This design was run with a modified .lib file in place of the original IHP SG13G2 PDK's. Gate delays, capacitances and power were changed (see the excerpt below), so these are not the results of the original IHP SG13G2. The PDK's .lef, .gds and wire RC files are unchanged.

### config.mk
export PLATFORM = ihp-sg13g2
export DESIGN_NAME = uart_tx_arbiter
export DESIGN_NICKNAME = d
export VERILOG_FILES = /design/src/rtl/uart_tx_arbiter.sv
export SDC_FILE = /design/constraint.sdc
export NUM_CORES = 1
export LEC_CHECK = 0
export ABC_AREA = 1
export BUFFER_PORTS_ARGS = -buffer_cell sg13g2_buf_2
export CORE_MARGIN = 35
export CORE_UTILIZATION = 61
export CTS_BUF_LIST = sg13g2_buf_2
export DETAILED_ROUTE_END_ITERATION = 10
export LIB_FILES = /design/modified/sg13g2_stdcell_typ_1p20V_25C.lib
export PLACE_DENSITY = 0.91
export SETUP_SLACK_MARGIN = 0.15
export SKIP_LAST_GASP = 1
export SLEW_MARGIN = 20
export SYNTH_ARGS = -nofsm -noshare
export SYNTH_HDL_FRONTEND = slang
export SYNTH_SLANG_ARGS = --single-unit
### constraint.sdc
create_clock -name clk -period 3 [get_ports clk]
set_input_delay 0.45 -clock clk [delete_from_list [all_inputs] [get_ports clk]]
set_output_delay 0.45 -clock clk [all_outputs]
set_load 0.1 [all_outputs]
### src/rtl/uart_tx_arbiter.sv
// Round-robin, packet-granular arbiter sharing one UART transmitter among NREQ byte streams.
// A grant lasts until the owner's last byte drains or the owner idles past GAP_TIMEOUT cycles.
module uart_tx_arbiter #(
  parameter int unsigned NREQ        = 4,
  parameter int unsigned ID_W        = 2,
  parameter int unsigned GAP_TIMEOUT = 256
) (
  input  logic              clk,
  input  logic              rstb,
  input  logic [NREQ-1:0]   req_valid,
  input  logic [8*NREQ-1:0] req_data,
  input  logic [NREQ-1:0]   req_last,
  output logic [NREQ-1:0]   req_ready,
  output logic              wr_en,
  output logic [7:0]        wr_data,
  input  logic              tx_busy,
  output logic              grant_active,
  output logic [ID_W-1:0]   grant_id,
  output logic              abort
);

  localparam int unsigned GapW = $clog2(GAP_TIMEOUT) + 1;

  typedef enum logic [2:0] {
    StIdle,
    StIssue,
    StGuard,
    StWaitTx,
    StHold
  } state_e;

  state_e          state_q;
  logic            wr_en_q;
  logic [7:0]      wr_data_q;
  logic            grant_active_q;
  logic [ID_W-1:0] grant_id_q;
  logic            abort_q;
  logic [ID_W-1:0] rr_q;
  logic [GapW-1:0] gap_q;
  logic            last_q;

  logic              found;
  logic [ID_W-1:0]   winner;
  int unsigned       idx;
  logic [NREQ-1:0]   valid_sh;
  logic [NREQ-1:0]   last_sh;
  logic [8*NREQ-1:0] data_sh;
  logic [ID_W-1:0]   sel_id;
  logic [7:0]        sel_byte;
  logic              sel_last;
  logic              owner_valid;
  logic [ID_W-1:0]   next_rr;
  logic              idle_take;

  // First valid requester at or above the RR pointer, wrapping modulo NREQ.
  always_comb begin
    found    = 1'b0;
    winner   = '0;
    idx      = 0;
    valid_sh = '0;
    for (int unsigned i = 0; i < NREQ; i++) begin
      idx = 32'(rr_q) + i;
      if (idx >= NREQ) begin
        idx = idx - NREQ;
      end
      valid_sh = req_valid >> idx;
      if (!found && valid_sh[0]) begin
        found  = 1'b1;
        winner = ID_W'(idx);
      end
    end
  end

  // One shared byte/last selector: the RR winner in idle, the owner otherwise.
  always_comb begin
    sel_id      = (state_q == StIdle) ? winner : grant_id_q;
    data_sh     = req_data >> {sel_id, 3'b000};
    last_sh     = req_last >> sel_id;
    sel_byte    = data_sh[7:0];
    sel_last    = last_sh[0];
    owner_valid = |(req_valid & ({{(NREQ-1){1'b0}}, 1'b1} << grant_id_q));
    next_rr     = (grant_id_q == ID_W'(NREQ - 1)) ? '0 : grant_id_q + 1'b1;
    idle_take   = found && !tx_busy;
  end

  // Ready is combinational and gated by reset so no byte is consumed while held in reset.
  always_comb begin
    req_ready = '0;
    if (rstb) begin
      case (state_q)
        StIdle: if (idle_take) req_ready = {{(NREQ-1){1'b0}}, 1'b1} << winner;
        StHold: if (owner_valid) req_ready = {{(NREQ-1){1'b0}}, 1'b1} << grant_id_q;
        default: req_ready = '0;
      endcase
    end
  end

  always_ff @(posedge clk) begin
    if (!rstb) begin
      state_q        <= StIdle;
      wr_en_q        <= 1'b0;
      wr_data_q      <= '0;
      grant_active_q <= 1'b0;
      grant_id_q     <= '0;
      abort_q        <= 1'b0;
      rr_q           <= '0;
      gap_q          <= '0;
      last_q         <= 1'b0;
    end else begin
      wr_en_q <= 1'b0;
      abort_q <= 1'b0;
      case (state_q)
        StIdle: begin
          if (idle_take) begin
            wr_en_q        <= 1'b1;
            wr_data_q      <= sel_byte;
            last_q         <= sel_last;
            grant_id_q     <= winner;
            grant_active_q <= 1'b1;
            state_q        <= StIssue;
          end
        end
        StIssue: state_q <= StGuard;
        // uart_top asserts tx_busy one cycle after wr_en, so this cycle is blind.
        StGuard: state_q <= StWaitTx;
        StWaitTx: begin
          if (!tx_busy) begin
            if (last_q) begin
              state_q        <= StIdle;
              grant_active_q <= 1'b0;
              rr_q           <= next_rr;
            end else begin
              state_q <= StHold;
              gap_q   <= '0;
            end
          end
        end
        StHold: begin
          if (owner_valid) begin
            wr_en_q   <= 1'b1;
            wr_data_q <= sel_byte;
            last_q    <= sel_last;
            state_q   <= StIssue;
          end else if (gap_q == GapW'(GAP_TIMEOUT - 1)) begin
            state_q        <= StIdle;
            abort_q        <= 1'b1;
            grant_active_q <= 1'b0;
            rr_q           <= next_rr;
          end else begin
            gap_q <= gap_q + 1'b1;
          end
        end
        default: state_q <= StIdle;
      endcase
    end
  end

  assign wr_en        = wr_en_q;
  assign wr_data      = wr_data_q;
  assign grant_active = grant_active_q;
  assign grant_id     = grant_id_q;
  assign abort        = abort_q;

endmodule

### ihp-sg13g2_excerpts/config.mk
# Some lines of ihp-sg13g2/config.mk
# A value set with ?= is a default, which the design's own settings replace.
export DONT_USE_CELLS += \
sg13g2_lgcp_1 \
sg13g2_sighold \
sg13g2_slgcp_1 \
sg13g2_dfrbp_2
export CORE_MARGIN ?= 17.5
export PLACE_DENSITY ?= 0.65
export MIN_ROUTING_LAYER    ?= Metal2
export MAX_ROUTING_LAYER    ?= Metal5
### ihp-sg13g2_excerpts/tech.lef
# Some lines of ihp-sg13g2/lef/sg13g2_tech.lef
LAYER Metal2
  TYPE ROUTING ;
  DIRECTION VERTICAL ;
  PITCH 0.48 ;
  WIDTH 0.20 ;
END Metal2
LAYER Metal3
  TYPE ROUTING ;
  DIRECTION HORIZONTAL ;
  PITCH 0.42 ;
  WIDTH 0.20 ;
END Metal3
LAYER Metal4
  TYPE ROUTING ;
  DIRECTION VERTICAL ;
  PITCH 0.48 ;
  WIDTH 0.20 ;
END Metal4
LAYER Metal5
  TYPE ROUTING ;
  DIRECTION HORIZONTAL ;
  PITCH 0.42 ;
  WIDTH 0.20 ;
END Metal5
# Some lines of ihp-sg13g2/lef/sg13g2_stdcell.lef
SITE CoreSite
  CLASS CORE ;
  SIZE 0.48 BY 3.78 ;
END CoreSite
### ihp-sg13g2_excerpts/setRC.tcl
# Some lines of ihp-sg13g2/setRC.tcl
# Resistance in kohm and capacitance in pF, per um of wire. Final timing uses extracted values instead.
set_layer_rc -layer Metal2 -resistance 2.53519E-03 -capacitance 1.69121E-04
set_layer_rc -layer Metal3 -resistance 1.54329E-03 -capacitance 1.82832E-04
set_layer_rc -layer Metal4 -resistance 6.31424E-04 -capacitance 1.66454E-04
set_layer_rc -layer Metal5 -resistance 6.84051E-04 -capacitance 8.57431E-05
set_wire_rc -signal -resistance 2.07259E-03 -capacitance 1.73072E-04
set_wire_rc -clock -resistance 2.48603E-03 -capacitance 1.44812E-04
### ihp-sg13g2_excerpts/modified/cells.lib
/* modified .lib: these are not the original PDK's values */
/* Excerpt of the modified library that the flow read. Cells: for some kinds of gate, the type with
   the most instances after synthesis (run 1). It also covers part of the worst setup path after
   synthesis (run 1). Some of that path's arcs have their delay table, with only the index points
   near the path's slews and loads. The other tables are samples, cut to their first index points.
   Everything else is left out. */
/* /design/modified/sg13g2_stdcell_typ_1p20V_25C.lib (modified) */
library (sg13g2_stdcell_typ_1p20V_25C) {
  delay_model : table_lookup;
  capacitive_load_unit (1,pf);
  leakage_power_unit : "1pW";
  time_unit : "1ns";
  voltage_unit : "1V";
  input_threshold_pct_fall : 50;
  input_threshold_pct_rise : 50;
  nom_voltage : 1.2;
  output_threshold_pct_fall : 50;
  output_threshold_pct_rise : 50;
  slew_lower_threshold_pct_fall : 20;
  slew_lower_threshold_pct_rise : 20;
  slew_upper_threshold_pct_fall : 80;
  slew_upper_threshold_pct_rise : 80;
  power_lut_template (POWER_7x7ds1) {
    variable_1 : input_transition_time;
    variable_2 : total_output_net_capacitance;
  }
  lu_table_template (TIMING_DELAY_7x7ds1) {
    variable_1 : input_net_transition;
    variable_2 : total_output_net_capacitance;
  }
  power_lut_template (passive_POWER_7x1ds1) {
    variable_1 : input_transition_time;
  }
  cell (sg13g2_a21oi_1) {
    area : 9.072;
    cell_leakage_power : 111.043;
    pin (Y) {
      direction : "output";
      function : "!((A1*A2)+B1)";
      timing () {
        related_pin : "A1";
        timing_sense : negative_unate;
        timing_type : combinational;
        cell_rise (TIMING_DELAY_7x7ds1) {
          index_1 ("0.0186, 0.0966");
          index_2 ("0.001, 0.0234");
          values ( \
            "0.0539467, 0.205508", \
            "0.083545, 0.242836" \
          );
        }
      }
    }
    pin (A1) {
      direction : "input";
      capacitance : 0.00319476;
      rise_capacitance : 0.00316508;
      fall_capacitance : 0.00322444;
    }
    pin (A2) {
      direction : "input";
      capacitance : 0.00323246;
      rise_capacitance : 0.00328157;
      fall_capacitance : 0.00318335;
    }
    pin (B1) {
      direction : "input";
      capacitance : 0.00305099;
      rise_capacitance : 0.00312573;
      fall_capacitance : 0.00297626;
    }
  }
  cell (sg13g2_buf_1) {
    area : 7.2576;
    cell_leakage_power : 54.0553;
    pin (X) {
      direction : "output";
      function : "A";
      timing () {
        related_pin : "A";
        timing_sense : positive_unate;
        timing_type : combinational;
        cell_rise (TIMING_DELAY_7x7ds1) {
          index_1 ("0.0186, 0.0966, 0.174");
          index_2 ("0.001, 0.0234");
          values ( \
            "0.0506949, 0.117621", \
            "0.0846338, 0.152213", \
            "0.105864, 0.174195" \
          );
        }
      }
    }
    pin (A) {
      direction : "input";
      capacitance : 0.00190125;
      rise_capacitance : 0.00192589;
      fall_capacitance : 0.0018766;
    }
  }
  cell (sg13g2_dfrbpq_1) {
    area : 48.9888;
    cell_leakage_power : 301.204;
    pin (Q) {
      direction : "output";
      function : "IQ";
      timing () {
        related_pin : "CLK";
        timing_sense : non_unate;
        timing_type : rising_edge;
        cell_rise (TIMING_DELAY_7x7ds1) {
          index_1 ("0.0186, 0.0966");
          index_2 ("0.108, 0.18");
          values ( \
            "0.625109, 0.897982", \
            "0.677146, 0.950192" \
          );
        }
      }
    }
    pin (CLK) {
      direction : "input";
      capacitance : 0.00235423;
      rise_capacitance : 0.00252395;
      fall_capacitance : 0.00215622;
      internal_power () {
        rise_power (passive_POWER_7x1ds1) {
          index_1 ("0.0186, 0.0966");
          values ( \
            "0.00916884, 0.00884821" \
          );
        }
      }
    }
    pin (D) {
      direction : "input";
      capacitance : 0.00120668;
      rise_capacitance : 0.0011981;
      fall_capacitance : 0.00121526;
    }
    pin (RESET_B) {
      direction : "input";
      capacitance : 0.00432366;
      rise_capacitance : 0.0043321;
      fall_capacitance : 0.00431662;
    }
    ff (IQ,IQN) {
      clear : "RESET_B'";
      clocked_on : "CLK";
      next_state : "D";
    }
  }
  cell (sg13g2_inv_1) {
    area : 5.4432;
    cell_leakage_power : 47.8824;
    pin (Y) {
      direction : "output";
      function : "!(A)";
      timing () {
        related_pin : "A";
        timing_sense : negative_unate;
        timing_type : combinational;
        cell_fall (TIMING_DELAY_7x7ds1) {
          index_1 ("0.0966, 0.174, 0.3294, 0.6408, 1.263");
          index_2 ("0.001, 0.0234");
          values ( \
            "0.0373031, 0.110779", \
            "0.0473824, 0.142781", \
            "0.06013, 0.19067", \
            "0.0776123, 0.261406", \
            "0.100505, 0.359488" \
          );
        }
      }
      internal_power () {
        related_pin : "A";
        rise_power (POWER_7x7ds1) {
          index_1 ("0.0186, 0.0966");
          index_2 ("0.001, 0.0234");
          values ( \
            "0.00118433, 0.00152297", \
            "0.00118398, 0.00133446" \
          );
        }
      }
    }
    pin (A) {
      direction : "input";
      capacitance : 0.00283878;
      rise_capacitance : 0.00289001;
      fall_capacitance : 0.00278755;
    }
  }
  cell (sg13g2_nand2_1) {
    area : 7.2576;
    cell_leakage_power : 68.2463;
    pin (Y) {
      direction : "output";
      function : "!(A*B)";
      timing () {
        related_pin : "A";
        timing_sense : negative_unate;
        timing_type : combinational;
        cell_rise (TIMING_DELAY_7x7ds1) {
          index_1 ("0.0186, 0.0966, 0.174");
          index_2 ("0.001, 0.0234, 0.039");
          values ( \
            "0.0206734, 0.0790429, 0.118387", \
            "0.0397721, 0.117857, 0.158605", \
            "0.0493032, 0.14861, 0.194225" \
          );
        }
      }
      internal_power () {
        related_pin : "B";
        rise_power (POWER_7x7ds1) {
          index_1 ("0.0186, 0.0966");
          index_2 ("0.001, 0.0234");
          values ( \
            "0.00166879, 0.00179501", \
            "0.00153828, 0.00167855" \
          );
        }
      }
    }
    pin (A) {
      direction : "input";
      capacitance : 0.00297251;
      rise_capacitance : 0.00301547;
      fall_capacitance : 0.00292955;
    }
    pin (B) {
      direction : "input";
      capacitance : 0.00306746;
      rise_capacitance : 0.00318891;
      fall_capacitance : 0.00294601;
    }
  }
  cell (sg13g2_nor2_1) {
    area : 7.2576;
    cell_leakage_power : 53.071;
    pin (Y) {
      direction : "output";
      function : "!(A+B)";
    }
    pin (A) {
      direction : "input";
      capacitance : 0.00282783;
      rise_capacitance : 0.00280133;
      fall_capacitance : 0.00285434;
    }
    pin (B) {
      direction : "input";
      capacitance : 0.00271473;
      rise_capacitance : 0.00278328;
      fall_capacitance : 0.00264617;
    }
  }
  cell (sg13g2_nor3_1) {
    area : 9.072;
    pin (Y) {
      direction : "output";
      function : "!(A+B+C)";
      timing () {
        related_pin : "A";
        timing_sense : negative_unate;
        timing_type : combinational;
        cell_rise (TIMING_DELAY_7x7ds1) {
          index_1 ("0.0966, 0.174");
          index_2 ("0.001, 0.0234, 0.039");
          values ( \
            "0.0931294, 0.275715, 0.400356", \
            "0.107263, 0.295462, 0.420297" \
          );
        }
      }
    }
    pin (A) {
      direction : "input";
      capacitance : 0.00280021;
      rise_capacitance : 0.00276222;
      fall_capacitance : 0.00283819;
    }
    pin (B) {
      direction : "input";
      capacitance : 0.0028107;
      rise_capacitance : 0.00280176;
      fall_capacitance : 0.00281965;
    }
    pin (C) {
      direction : "input";
      capacitance : 0.00269585;
      rise_capacitance : 0.00276785;
      fall_capacitance : 0.00262385;
    }
  }
  cell (sg13g2_o21ai_1) {
    area : 9.072;
    cell_leakage_power : 65.8528;
    pin (Y) {
      direction : "output";
      function : "!((A1+A2)*B1)";
      timing () {
        related_pin : "A2";
        timing_sense : negative_unate;
        timing_type : combinational;
        cell_rise (TIMING_DELAY_7x7ds1) {
          index_1 ("0.0186, 0.0966");
          index_2 ("0.039, 0.0648, 0.108");
          values ( \
            "0.317261, 0.491086, 0.781309", \
            "0.352522, 0.526462, 0.817353" \
          );
        }
      }
    }
    pin (A1) {
      direction : "input";
      capacitance : 0.00354013;
      rise_capacitance : 0.00363739;
      fall_capacitance : 0.00344287;
    }
    pin (A2) {
      direction : "input";
      capacitance : 0.00350763;
      rise_capacitance : 0.00370392;
      fall_capacitance : 0.00331134;
    }
    pin (B1) {
      direction : "input";
      capacitance : 0.00337011;
      rise_capacitance : 0.0034646;
      fall_capacitance : 0.00327562;
    }
  }
  cell (sg13g2_tiehi) {
    area : 7.2576;
    cell_leakage_power : 32.517;
    pin (L_HI) {
      direction : "output";
      function : "1";
    }
  }
  cell (sg13g2_xnor2_1) {
    area : 14.5152;
    cell_leakage_power : 111.017;
    pin (Y) {
      direction : "output";
      function : "!(A^B)";
      timing () {
        related_pin : "A";
        timing_sense : non_unate;
        timing_type : combinational;
        cell_rise (TIMING_DELAY_7x7ds1) {
          index_1 ("0.0186, 0.0966, 0.174");
          index_2 ("0.001, 0.0234, 0.039");
          values ( \
            "0.0652753, 0.223698, 0.331616", \
            "0.0983254, 0.2623, 0.370655", \
            "0.118857, 0.29564, 0.404932" \
          );
        }
      }
    }
    pin (A) {
      direction : "input";
      capacitance : 0.00483474;
      rise_capacitance : 0.00486328;
      fall_capacitance : 0.0048062;
    }
    pin (B) {
      direction : "input";
      capacitance : 0.00437595;
      rise_capacitance : 0.00439426;
      fall_capacitance : 0.00435763;
    }
  }
}
(results with the modified .lib)
# After elaboration in Yosys (flattened, before gate mapping)
# Cells that the tools add are included.
# totals
in_bits	43
reg_bits	28
output_inout_bits	17
# op_classes
n_addsub	9
n_eq_ne	15
n_reduce_logical	20
n_mux	50
shift	8
order_cmp	4
n_bitwise	3
# ops
operator	count
$mux W32	4
$shr A4 B32 Y1	4
$mux W9	4
$shr A32 B5 Y8	1
$mux W2	10
$pmux W9 S2	1
$mux W8	2
$ne A2 B2 Y1 const B	8
$pmux W8 S2	1
$mux W3	5
$pmux W3 S5	1
$mux W1	14
$mux W4	3
$sub A3 B3 Y4 const B	3
$reduce_and A5 Y1	2
$add A9 B1 Y9 const B	1
$eq A9 B8 Y1 const B	1
$ge A3 B3 Y1 const B	3
$pmux W4 S2	1
$shl A1 B2 Y4 const A	2
$add A2 B2 Y3 const B	2
$eq A3 B2 Y1 const B	2
$reduce_and A3 Y1	2
$reduce_and A6 Y1	1
22 further kinds	31

# Logic depth before layout (Yosys ltp)
# Gate-level depths: netlist (run 1).
# logic_depth
word_depth	17
mapped_depth	17
depth_no_buf	15

# Least setup slack after synthesis (run 1)
# No wires, ideal clock.
# synth_path
kind	flip-flop to output port
from	register grant_id_q[0] (netlist: grant_id[0])
to	output port req_ready[3]
arrival_ps	1697
required_ps	2550
n_path_buf	0
setup_slack_ps	853
stages_incl_launch_ff	5
path_cell_list	dfrbpq_1 inv_1 nor3_1 inv_1 o21ai_1
# synth_between
elab_chain_len	6
# synth_lines
element	line_no	source
from (decl)	36	logic [ID_W-1:0] grant_id_q;
from (signal assigned)	118	grant_id_q <= winner;
$shl A1 B2 Y4 *	81, 92	
$and A4 B4 Y4	81	owner_valid = |(req_valid & ({{(NREQ-1){1'b0}}, 1'b1} << grant_id_q));
$reduce_or A4 Y1	81	
$mux W4 *	92	StHold: if (owner_valid) req_ready = {{(NREQ-1){1'b0}}, 1'b1} << grant_id_q;
$pmux W4 S2 *	90	case (state_q)
$mux W4 *	89	if (rstb) begin
to (decl)	13	output logic [NREQ-1:0] req_ready,
# Mark *: on every way between the ends. The rest lies on a longest branch, timed or not.

# Worst setup path in the final report (run 1)
# layout_path
from	register rr_q[0]
to	output port req_ready[0]
# layout_between
elab_chain_len	17
word_cells_on_any_way	38
classes_between	add/sub: 7; order compare: 4; shift: 5; mux: 15; reduce/logical: 7
# layout_lines
element	line_no	source
from (decl)	38	logic [ID_W-1:0] rr_q;
from (signal assigned)	131	rr_q <= next_rr;
from (signal assigned)	148	rr_q <= next_rr;
branches (longest 14 deep; another with $sub A3 B3 Y4)	n/a	
$mux W4 *	91	StIdle: if (idle_take) req_ready = {{(NREQ-1){1'b0}}, 1'b1} << winner;
$pmux W4 S2 *	90	
$mux W4 *	89	
# Every way passes the cells marked *.

# The excerpt's cells in the synthesized netlist (run 1)
# synth_cells_by_type
cell	count	area_um2
inv_1	71	386.5
nand2_1	60	435.5
nor2_1	45	326.6
dfrbpq_1	28	1371.7
a21oi_1	27	244.9
nor3_1	15	136.1
o21ai_1	11	99.8
buf_1	4	29.0
xnor2_1	1	14.5
tiehi	1	7.3
types not in the excerpt (11)	89	850.9
all cells	352	3902.7

# Worst setup path after synthesis (run 1), arc by arc
# No wires, ideal clock.
# synth_launch
kind	flip-flop to output port
launch_clk_at_ns	0.0000
# synth_arcs
cell	arc	edge_in_out	in_slew_ns	fanout	load_cap_pF	arc_delay_ns
dfrbpq_1	CLK to Q	rise to rise	0.0000	6	0.1157	0.6418
inv_1	A to Y	rise to fall	0.6482	3	0.0086	0.1407
nor3_1	A to Y	fall to rise	0.1170	2	0.0056	0.1347
inv_1	A to Y	rise to fall	0.1052	1	0.0033	0.0462
o21ai_1	A2 to Y	fall to rise	0.0310	1	0.1000	0.7333
# synth_path_end
arrival_ns	1.6968
required_ns	2.5500
setup_slack_ns	0.8532

(results with the modified .lib)
==> results of run 1 <==
[stage by stage]
stage | power, mW | hold WS [ns]
detailed placement | 1.07 | 0.347
global route | 1.24 | 0.401
global placement | 1.06 | 0.333
finish | 1.17 | 0.365
floorplan | 0.937 | 0.319
CTS | 1.17 | 0.372
[registers in the layout, summed over array words and instances, names as in the netlist]
name	cells
abort	1
gap_q	9
grant_active	1
grant_id	2
last_q	1
rr_q	2
state_q	3
wr_data	8
wr_en	1
[where the power goes]
group | total [mW] | internal (mW) | switching [mW]
combinational | 0.563 | 0.159 | 0.404
sequential | 0.502 | 0.477 | 0.0245
clock | 0.101 | 0.0342 | 0.0668
total | 1.17 | 0.670 | 0.495
[placed cells by master, fill, tap and decap left out, drive strengths merged]
cell type  Yosys  layout
buf            8      80
inv           71      71
nand2         62      62
nor2          49      49
nand3         45      45
dfrbpq        28      28
tiehi          1      28
a21oi         27      27
nor2b         21      21
nor3          15      15
o21ai         11      11
nand2b        10      10
a21o           1       1
nor4           1       1
a22oi          1       1
xnor2          1       1
[cell type report]
cell class | count | share of cell area [%]
clock buffers | 5 | 0.964
multi-input cells | 244 | 43.5
repair buffers | 75 | 13.8
flip-flops and latches | 28 | 29.2
tie cells | 28 | 4.32
inverters | 71 | 8.21
[critical path, stage by stage, from the launching register on]
cell      delay (ns)
dfrbpq_1        0.34
buf_1           0.17
nor2_1          0.07
inv_1           0.04
nand2_1         0.04
nand2_1         0.05
inv_1           0.04
a21o_1          0.14
nor2_1          0.14
nor2b_1         0.17
nand2_1         0.07
o21ai_1         0.04
buf_2           0.24
[final timing paths]
path | endpoint | slack (ns) | cells after the start
min | gap_q[8] | 0.36 | 2
max | req_ready[0] | 0.78 | 12
min reg2reg | gap_q[8] | 0.36 | 2
max reg2reg | last_q | 1.03 | 16
[logic make-up after synthesis]
family          after synthesis  share of synthesized area, %
compound gates               40                          9.44
simple gates                203                          42.6
other cells                   1                         0.186
buf+inv                      79                          12.2
flops                        28                          35.1
xor+xnor                      1                         0.372
[routing by layer]
layer | vias up | GRT usage, %
Metal1 | 1284 | -
Metal2 | 1029 | 14.9
Metal3 | 70 | 8.68
Metal4 | 0 | 0
Metal5 | - | 0
==> impl_results.md, run 1 <==
- Final setup fails: 0
- Leakage power: 62.8 nW
- Initial Util: 64.8%
- Initial antenna violation count: 0
- Clock sink total: 28
- GRT Util Overall: 5.72%
- Top sig layer: Metal4
- Total wire length: 9.31 mm
- Core Region: 6020 um2
- Max cap viols: 0
- Hold Buf Count CTS: 0
- Synth Flop Type: dfrbpq_1
- Setup TNS: 0 ns
- Post-Syn Instances: 352
- Max rail drop VDD: 0.00265 V
- Hold Path Class: register to register
- Row cnt: 20
- Final net count: 496
- Minimum clock period: 2.22 ns
- Final hold vios: 0
- PortBufs: 59
- Top area cells in the synthesized netlist: dfrbpq_1, nand2_1, nand3_1
- Final Non-Filler Cells: 451
- RSZ-0062 raised after global routing: no
- Syn Area/Cell: 11.1 um2
- DRT iter0 DRCs: 120
- CP Capture Type: primary output
- IO Count: 60
- Synth Register Bits: 28
- CP Data Required Time: 2.55 ns
- Post-CTS Setup Bufs: 0
- First-pass GRT wire length: 14.6 mm
- Crit share post-route: 74.1%
- Fin util: 78.1%
- Register area share after synthesis: 35.1%
- Die H: 150 um
- Max Fanout on Critical Path: 6
- DRC: 0
- Startpoint types: register
- Avg WL per Cell: 20.6 um
- DR WL Metal4: 354 um
- Largest net degree at the start of global routing: 9
- Routed Metal3 length: 4.00 mm
- Yosys top cell by area: dfrbpq_1
- Pre-CTS setup slack: 1.00 ns
- Vias per Instance: 5.28
- Crit path DAT: 1.77 ns
- # diodes: 0
- Register Area: 1370 um2
- Well-Tap Cells: 0
- Clk Latency, worst-skew pair: 0.21 ns
- Placed wire-length estimate: 8.02 mm
- Pins over their fanout limit: 0
- Drt pass-1 iters: 4
- Grt ovf: 0
- Fillcell total: 301
- Pwr/cell area: 248 nW/um2
- Vias in the first global route: 2339
- Post-route cell area: 4700 um2
- Fmax: 0.450 GHz
- Post-CTS sizing: 0
- Clock-pin slew on the worst setup and hold paths: 0.07 ns
- Cell Area, Placed: 4660 um2
- Via count: 2383
- Area growth syn-to-layout: 20.5%
- YS warnings: 1
- WL Metal2: 4.96 mm
- Max Slew Vio Count: 0
- CTS tree: done
- Final WS setup: 0.776 ns
- RePlAce Congestion: 0.566
- Critical Path Start: rr_q[0]
- Antenna-violating nets left: 0
- Area share of the largest cell type after synthesis: 35.1%
- Crit path kind: register to primary output
- Synth top cells by count: inv_1, nand2_1, nand3_1, nor2_1, dfrbpq_1
- Hold Path Origin: gap_q[8]
- Slew @ Worst Pin: 0.261 ns
- CTS Root Buffer Type: buf_2
- Area of the multi-input gates: 2050 um2
- Synth cell types: 21
- Status: completed
- Worst r2r src: rr_q[0]
- Cell Area, Synth: 3900 um2
- Share of cells above drive strength 1: 15.5%
- Clk buf depth: 2
- Placed cell count: 446
- Total CTS buffers: 5
- Die area: 22500 um2
- Worst relative slew slack: 89.6%
- Layout Skew: 0.0129 ns
- Die width: 150 um
- Count leader, synth: inv_1
- Htree depth: 2
No activity file was read; power rests on OpenSTA's default activity.
==> run 2: changes to the inputs <==
Settings changed: CORE_UTILIZATION 61 to 51, PLACE_DENSITY 0.91 to 0.81.
Clock period 3 ns to 1.9 ns, I/O delays scaled along.
(results with the modified .lib)
==> run 2 against run 1 <==
Die area rose by 10%. Largest cell class unchanged. Critical endpoint is now req_ready[3]. Cell count up 4.2%. Critical path depth unchanged. Wire length grew 4.0%. Sequential share of layout area decreased by 2.2 points. Non-clock buffer count up 16. Worst setup slack worse by 0.66 ns. Sequential cell count did not move. Register-to-register slack got worse by 0.82 ns. Final area up 9.1%. Combinational power grew 79%.
==> impl_results.md, run 2 (synthesis results as in run 1) <==
- Status: completed
- First-pass GRT wire length: 14.5 mm (-0.74%)
- Pwr/cell area: 391 nW/um2 (+58%)
- Switching portion of total power: 41.3% (-1.2 points)
- CP peak stage delay: 0.34 ns (about the same)
- Clk buf depth: 2 (unchanged)
- Crit path max-delay family: simple AND/OR/NAND/NOR gates
- DRC: 0 (unchanged)
- P_int: 1.18 mW (+76%)
- Commonest non-fill, non-tap cell in the layout: inv_1
- Well-Tap Cells: 0 (unchanged)
- Max rail drop VDD: 0.00587 V (+120%)
- Avg WL per Cell: 20.6 um (-0.25%)
- RePlAce Congestion: 0.569 (+0.57%)
- DR WL Metal4: 312 um (-12%)
- PortBufs: 59 (unchanged)
- Initial antenna violation count: 0 (unchanged)
- Initial Util: 53.7% (-11 points)
- GRT Util Overall: 5.16% (-0.56 points)
- Area growth syn-to-layout: 31.5%
- Routed Metal3 length: 4.55 mm (+14%)
- Fillcell total: 402 (+34%)
- Most flops, register: gap_q
- Reg power frac: 39.5% (-3.5 points)
- Startpoint types: register
- Clock-pin slew on the worst setup and hold paths: 0.08 ns (about the same)
- Crit share post-route: 94.0%
- Max Slew Vio Count: 0 (unchanged)
- Grt ovf: 0 (unchanged)
- Vias in the first global route: 2388 (+2.1%)
- Design Power: 2.01 mW (+72%)
- Max cap viols: 0 (unchanged)
- Leakage power: 93.8 nW (+49%)
- IO Count: 60 (unchanged)
- Clock sink total: 28 (unchanged)
- Fmax: 0.560 GHz
- Placed wire-length estimate: 7.87 mm (-1.8%)
- Crit path top cell by count: nand2_2
- Die area: 24800 um2 (+10%)
- Logic pwr share: 50.3% (+2.0 points)
- Vias per Instance: 5.24 (-0.86%)
- Pins over their fanout limit: 0 (unchanged)
- NetSw: 0.829 mW (+67%)
- CP Cell Sequence: buf_8 > nand2_1 > nand2_2 > nand2_2 > nor2_2 > nand3_1 > nand3_1 > nand2_2 > nor2_2 > nand2_1 > o21ai_1 > buf_8
- Final setup fails: 0 (unchanged)
- Fin util: 70.6% (-7.5 points)
- CTS tree: done
- Largest net degree at the start of global routing: 9 (unchanged)
- DRT iter0 DRCs: 137 (+14%)
- CP Capture Type: primary output
- Most frequent cells in the layout: inv_1, buf_2, nand2_1, nand3_1, nor2_1
- Worst relative slew slack: 90.3% (+0.66 points)
- Clk Latency, worst-skew pair: 0.22 ns (about the same)
- Minimum clock period: 1.79 ns
- CTS Root Buffer Type: buf_2
- Slowest-stage cell, CP: dfrbpq_2
- Row cnt: 22 (+10%)
- Slew @ Worst Pin: 0.244 ns (-0.0167 ns)
- Hold Path Class: input pin to register
- Drt pass-1 iters: 4 (unchanged)
- Via count: 2462 (+3.3%)
- Share of cells above drive strength 1: 25.5% (+10 points)
- Setup TNS: 0 ns (unchanged)
- Layout Skew: 0.0103 ns (-0.00264 ns)
- Clock network power share: 10.2% (+1.5 points)
- Antenna-violating nets left: 0 (unchanged)
- Total CTS buffers: 5 (unchanged)
- Final hold vios: 0 (unchanged)
- WL Metal2: 4.82 mm (-2.8%)
- Final Non-Filler Cells: 470 (+4.2%)
- Die width: 157 um (+5.0%)
- Reg2Reg Setup Slack: 0.21 ns (-0.82 ns)
- Max reg flops: 9 (unchanged)
- Final net count: 512 (+3.2%)
- Htree depth: 2 (unchanged)
- Placed cell count: 447 (+0.22%)
- Die H: 157 um (+5.0%)
- Total wire length: 9.68 mm (+4.0%)
- Crit path DAT: 1.50 ns (-0.27 ns)
- Bufs and invs on worst path: 2 (-2)
- # diodes: 0 (unchanged)
- Max Fanout on Critical Path: 6 (unchanged)
- RSZ-0062 raised after global routing: yes
- Core Region: 7260 um2 (+21%)
- CP Data Required Time: 1.62 ns (-0.93 ns)
- Crit path kind: register to primary output
-- run 2: cell types whose count changed in the layout (fill, tap and decap cells not counted), sizes merged --
cell  delta
buf     +19
-- run 2: through the flow --
stage	area (um2)	setup slack, ns	hold WS, ns
6_report	5130	0.113	0.258
5_1_grt	5130	0.00343	0.230
4_1_cts	4930	0.154	0.243
3_5_place_dp	4680	0.142	0.354
3_3_place_gp	4680	0.221	0.335
2_1_floorplan	4110	0.152	0.319
-- run 2: power groups by stage --
| stage | registers [mW] | logic, mW | clock network (mW) |
|---|---|---|---|
| 2_1_floorplan | 1.01 | 0.475 | 0 |
| 3_3_place_gp | 0.804 | 0.871 | 0 |
| 3_5_place_dp | 0.807 | 0.884 | 0 |
| 4_1_cts | 0.793 | 0.928 | 0.210 |
| 5_1_grt | 0.796 | 1.10 | 0.231 |
| 6_report | 0.792 | 1.01 | 0.205 |
-- run 2: worst paths after layout --
path | startpoint | to | cells past startpoint
worst max-delay path | rr_q[0] | req_ready[3] | 12
worst min-delay path | rstb | gap_q[0] | 3
worst max register to register | rr_q[0] | wr_data[3] | 16
worst min register to register | gap_q[8] | gap_q[8] | 2
-- run 2: repair_timing --
item / 4_1_cts / 5_1_grt
gates resized for setup: 33 / 27
pin swaps: 7 / 30
hold buffers: 0 / 0
setup buffers: 4 / 11
setup endpoints to repair: 11 / 22
-- run 2: tightest hold or removal path: stages --
cell     delay (ns)
buf_2          0.08
o21ai_1        0.04
nor2b_1        0.03
-- run 2: layout make-up --
class / instances / area [um2] / share of cell area, %
Timing Repair Buffer: 91 / 909 / 17.7
Multi-Input combinational cell: 244 / 2160 / 42.2
Tie cell: 28 / 203 / 3.96
Inverter: 71 / 399 / 7.78
Clock buffer: 8 / 72.6 / 1.41
Sequential cell: 28 / 1380 / 26.9
-- run 2: routing by layer --
layer   up-vias  GRT usage, %  part of all wire, %
Metal1     1315             -                    -
Metal2     1076          12.0                   50
Metal3       71          8.91                   47
Metal4        0             0                  3.2
Metal5        -             0                    0
==> run 3: changes to the inputs <==
Settings changed: CORE_UTILIZATION 51 to 61, PLACE_DENSITY 0.81 to 0.91, SLEW_MARGIN 20 to 10.
Clock period 1.9 ns to 2.3 ns, I/O delays scaled along.
(results with the modified .lib)
==> run 3 against run 2 <==
Core utilization is 8.4 points higher. Wire length is 8.7% lower. Non-clock buffer count is 14 lower. Global-route usage is 0.17 points higher. Register-to-register slack better by 0.18 ns. Largest power group unchanged.
==> impl_results.md, run 3 (synthesis results as in run 1) <==
- Clock-pin slew on the worst setup and hold paths: 0.08 ns (about the same)
- Layout Skew: 0.0106 ns (+0.000282 ns)
- Initial antenna violation count: 0 (unchanged)
- Final WS setup: 0.334 ns (+0.221 ns)
- Max Slew Vio Count: 0 (unchanged)
- Die H: 150 um (-4.8%)
- First-pass GRT wire length: 13.8 mm (-4.3%)
- Die width: 150 um (-4.8%)
- Hold Path Class: input pin to register
- Most frequent cells in the layout: inv_1, buf_2, nand2_1, nand3_1, nor2_1
- Design Power: 1.51 mW (-25%)
- Initial Util: 64.8% (+11 points)
- RePlAce Congestion: 0.567 (-0.51%)
- Setup TNS: 0 ns (unchanged)
- Crit share post-route: 85.5%
- Well-Tap Cells: 0 (unchanged)
- Fmax: 0.509 GHz
- Placed cell count: 446 (-0.22%)
- IO Count: 60 (unchanged)
- Leakage power: 61.7 nW (-34%)
- Final setup fails: 0 (unchanged)
- Area of the multi-input gates: 2050 um2 (-5.1%)
- Max reg flops: 9 (unchanged)
- Fillcell total: 304 (-24%)
- Antenna-violating nets left: 0 (unchanged)
- CP Capture Type: primary output
- Worst relative slew slack: 90.2% (about the same)
- Clock sink total: 28 (unchanged)
- PortBufs: 59 (unchanged)
- Post-route cell area: 4760 um2 (-7.2%)
- Max rail drop VDD: 0.00425 V (-28%)
- Clk Latency, worst-skew pair: 0.20 ns (-0.02 ns)
- Cell Area, Placed: 4660 um2 (-0.35%)
- Minimum clock period: 1.97 ns
- Commonest non-fill, non-tap cell in the layout: inv_1
- Pwr/cell area: 318 nW/um2 (-19%)
- Final Non-Filler Cells: 453 (-3.6%)
- CTS Root Buffer Type: buf_2
- Die area: 22500 um2 (-9.3%)
- Register Area: 1370 um2 (-0.66%)
- Vias per Instance: 5.04 (-3.7%)
- Switching portion of total power: 41.8% (+0.50 points)
- NetSw: 0.633 mW (-24%)
- # diodes: 0 (unchanged)
- Share of cells above drive strength 1: 16.6% (-9.0 points)
- Core Region: 6020 um2 (-17%)
- Status: completed
- Avg WL per Cell: 19.5 um (-5.2%)
- Crit path kind: register to primary output
- CP Data Required Time: 1.96 ns (+0.34 ns)
- Clk buf depth: 2 (unchanged)
- Crit path DAT: 1.62 ns (+0.12 ns)
- CTS tree: done
- Final net count: 498 (-2.7%)
- GRT Util Overall: 5.33% (+0.17 points)
- Clock network power share: 8.6% (-1.6 points)
- Largest net degree at the start of global routing: 9 (unchanged)
- Most flops, register: gap_q
- Placed wire-length estimate: 7.67 mm (-2.5%)
- Row cnt: 20 (-9.1%)
- P_int: 0.881 mW (-25%)
- Reg power frac: 43.2% (+3.7 points)
- Max Fanout on Critical Path: 7 (+1)
- Via count: 2285 (-7.2%)
- Startpoint types: register
- Final hold vios: 0 (unchanged)
- Max cap viols: 0 (unchanged)
- DRC: 0 (unchanged)
- Drt pass-1 iters: 4 (unchanged)
- Grt ovf: 0 (unchanged)
- Total wire length: 8.84 mm (-8.7%)
- RSZ-0062 raised after global routing: no
- Vias in the first global route: 2274 (-4.8%)
- Logic pwr share: 48.2% (-2.1 points)
- Pins over their fanout limit: 0 (unchanged)
- Total CTS buffers: 5 (unchanged)
- Pre-CTS setup slack: 0.343 ns (+0.201 ns)
- Area growth syn-to-layout: 22.0%
- Htree depth: 2 (unchanged)
- Slew @ Worst Pin: 0.245 ns (+0.000816 ns)
- DRT iter0 DRCs: 142 (+3.6%)
## run 3: area by class of cell
| cell class | instances | area share, % |
|---|---|---|
| Sequential cell | 28 | 28.8 |
| Clock buffer | 5 | 0.952 |
| Inverter | 71 | 8.15 |
| Tie cell | 28 | 4.27 |
| Multi-Input combinational cell | 244 | 43.1 |
| Timing Repair Buffer | 77 | 14.7 |
## run 3: timing repair
action,in CTS,in global routing
setup buffers,0,2
gates cloned,0,0
resized for setup,4,6
setup endpoints to repair,3,9
hold buffers,0,0
## run 3: metrics by stage
stage	util (%)	hold WS, ns
global route	79.1	0.317
finish	79.1	0.333
CTS	78.5	0.323
detailed placement	77.3	0.344
global placement	77.3	0.336
floorplan	-	0.319
## run 3: power by group through the flow
stage               Sequential [mW]  Clock, mW  Combinational [mW]
CTS                           0.654      0.135               0.729
global route                  0.659      0.146               0.806
detailed placement            0.667          0               0.722
finish                        0.654      0.131               0.729
global placement              0.663          0               0.714
floorplan                     0.830          0               0.392
## run 3: path summary, 6_finish.rpt
check / startpoint / endpoint / slack (ns) / cells after the start
hold / removal: rstb / grant_id[1] / 0.33 / 3
setup reg to reg: gap_q[0] / gap_q[2] / 0.39 / 11
hold reg to reg: gap_q[8] / gap_q[8] / 0.37 / 2
setup / recovery: rr_q[0] / req_ready[0] / 0.33 / 12
## run 3: critical path, stage by stage, from the launching register on
cell and delay (ns):
dfrbpq_2 0.29, buf_2 0.12, nor2_1 0.06, inv_1 0.03, nand2_1 0.04, nand2_1 0.06, inv_1 0.05, a21o_1 0.15
nor2_1 0.16, nor2b_2 0.16, nand2_1 0.05, o21ai_1 0.05, buf_4 0.19
## run 3: routing by layer
layer	GRT usage [%]	vias to the layer above	share of wire [%]	routed length [um]
Metal1	-	1285	-	-
Metal2	13.1	956	53	4690
Metal4	0	0	2.4	208
Metal5	0	-	0	0
Metal3	8.71	44	45	3950
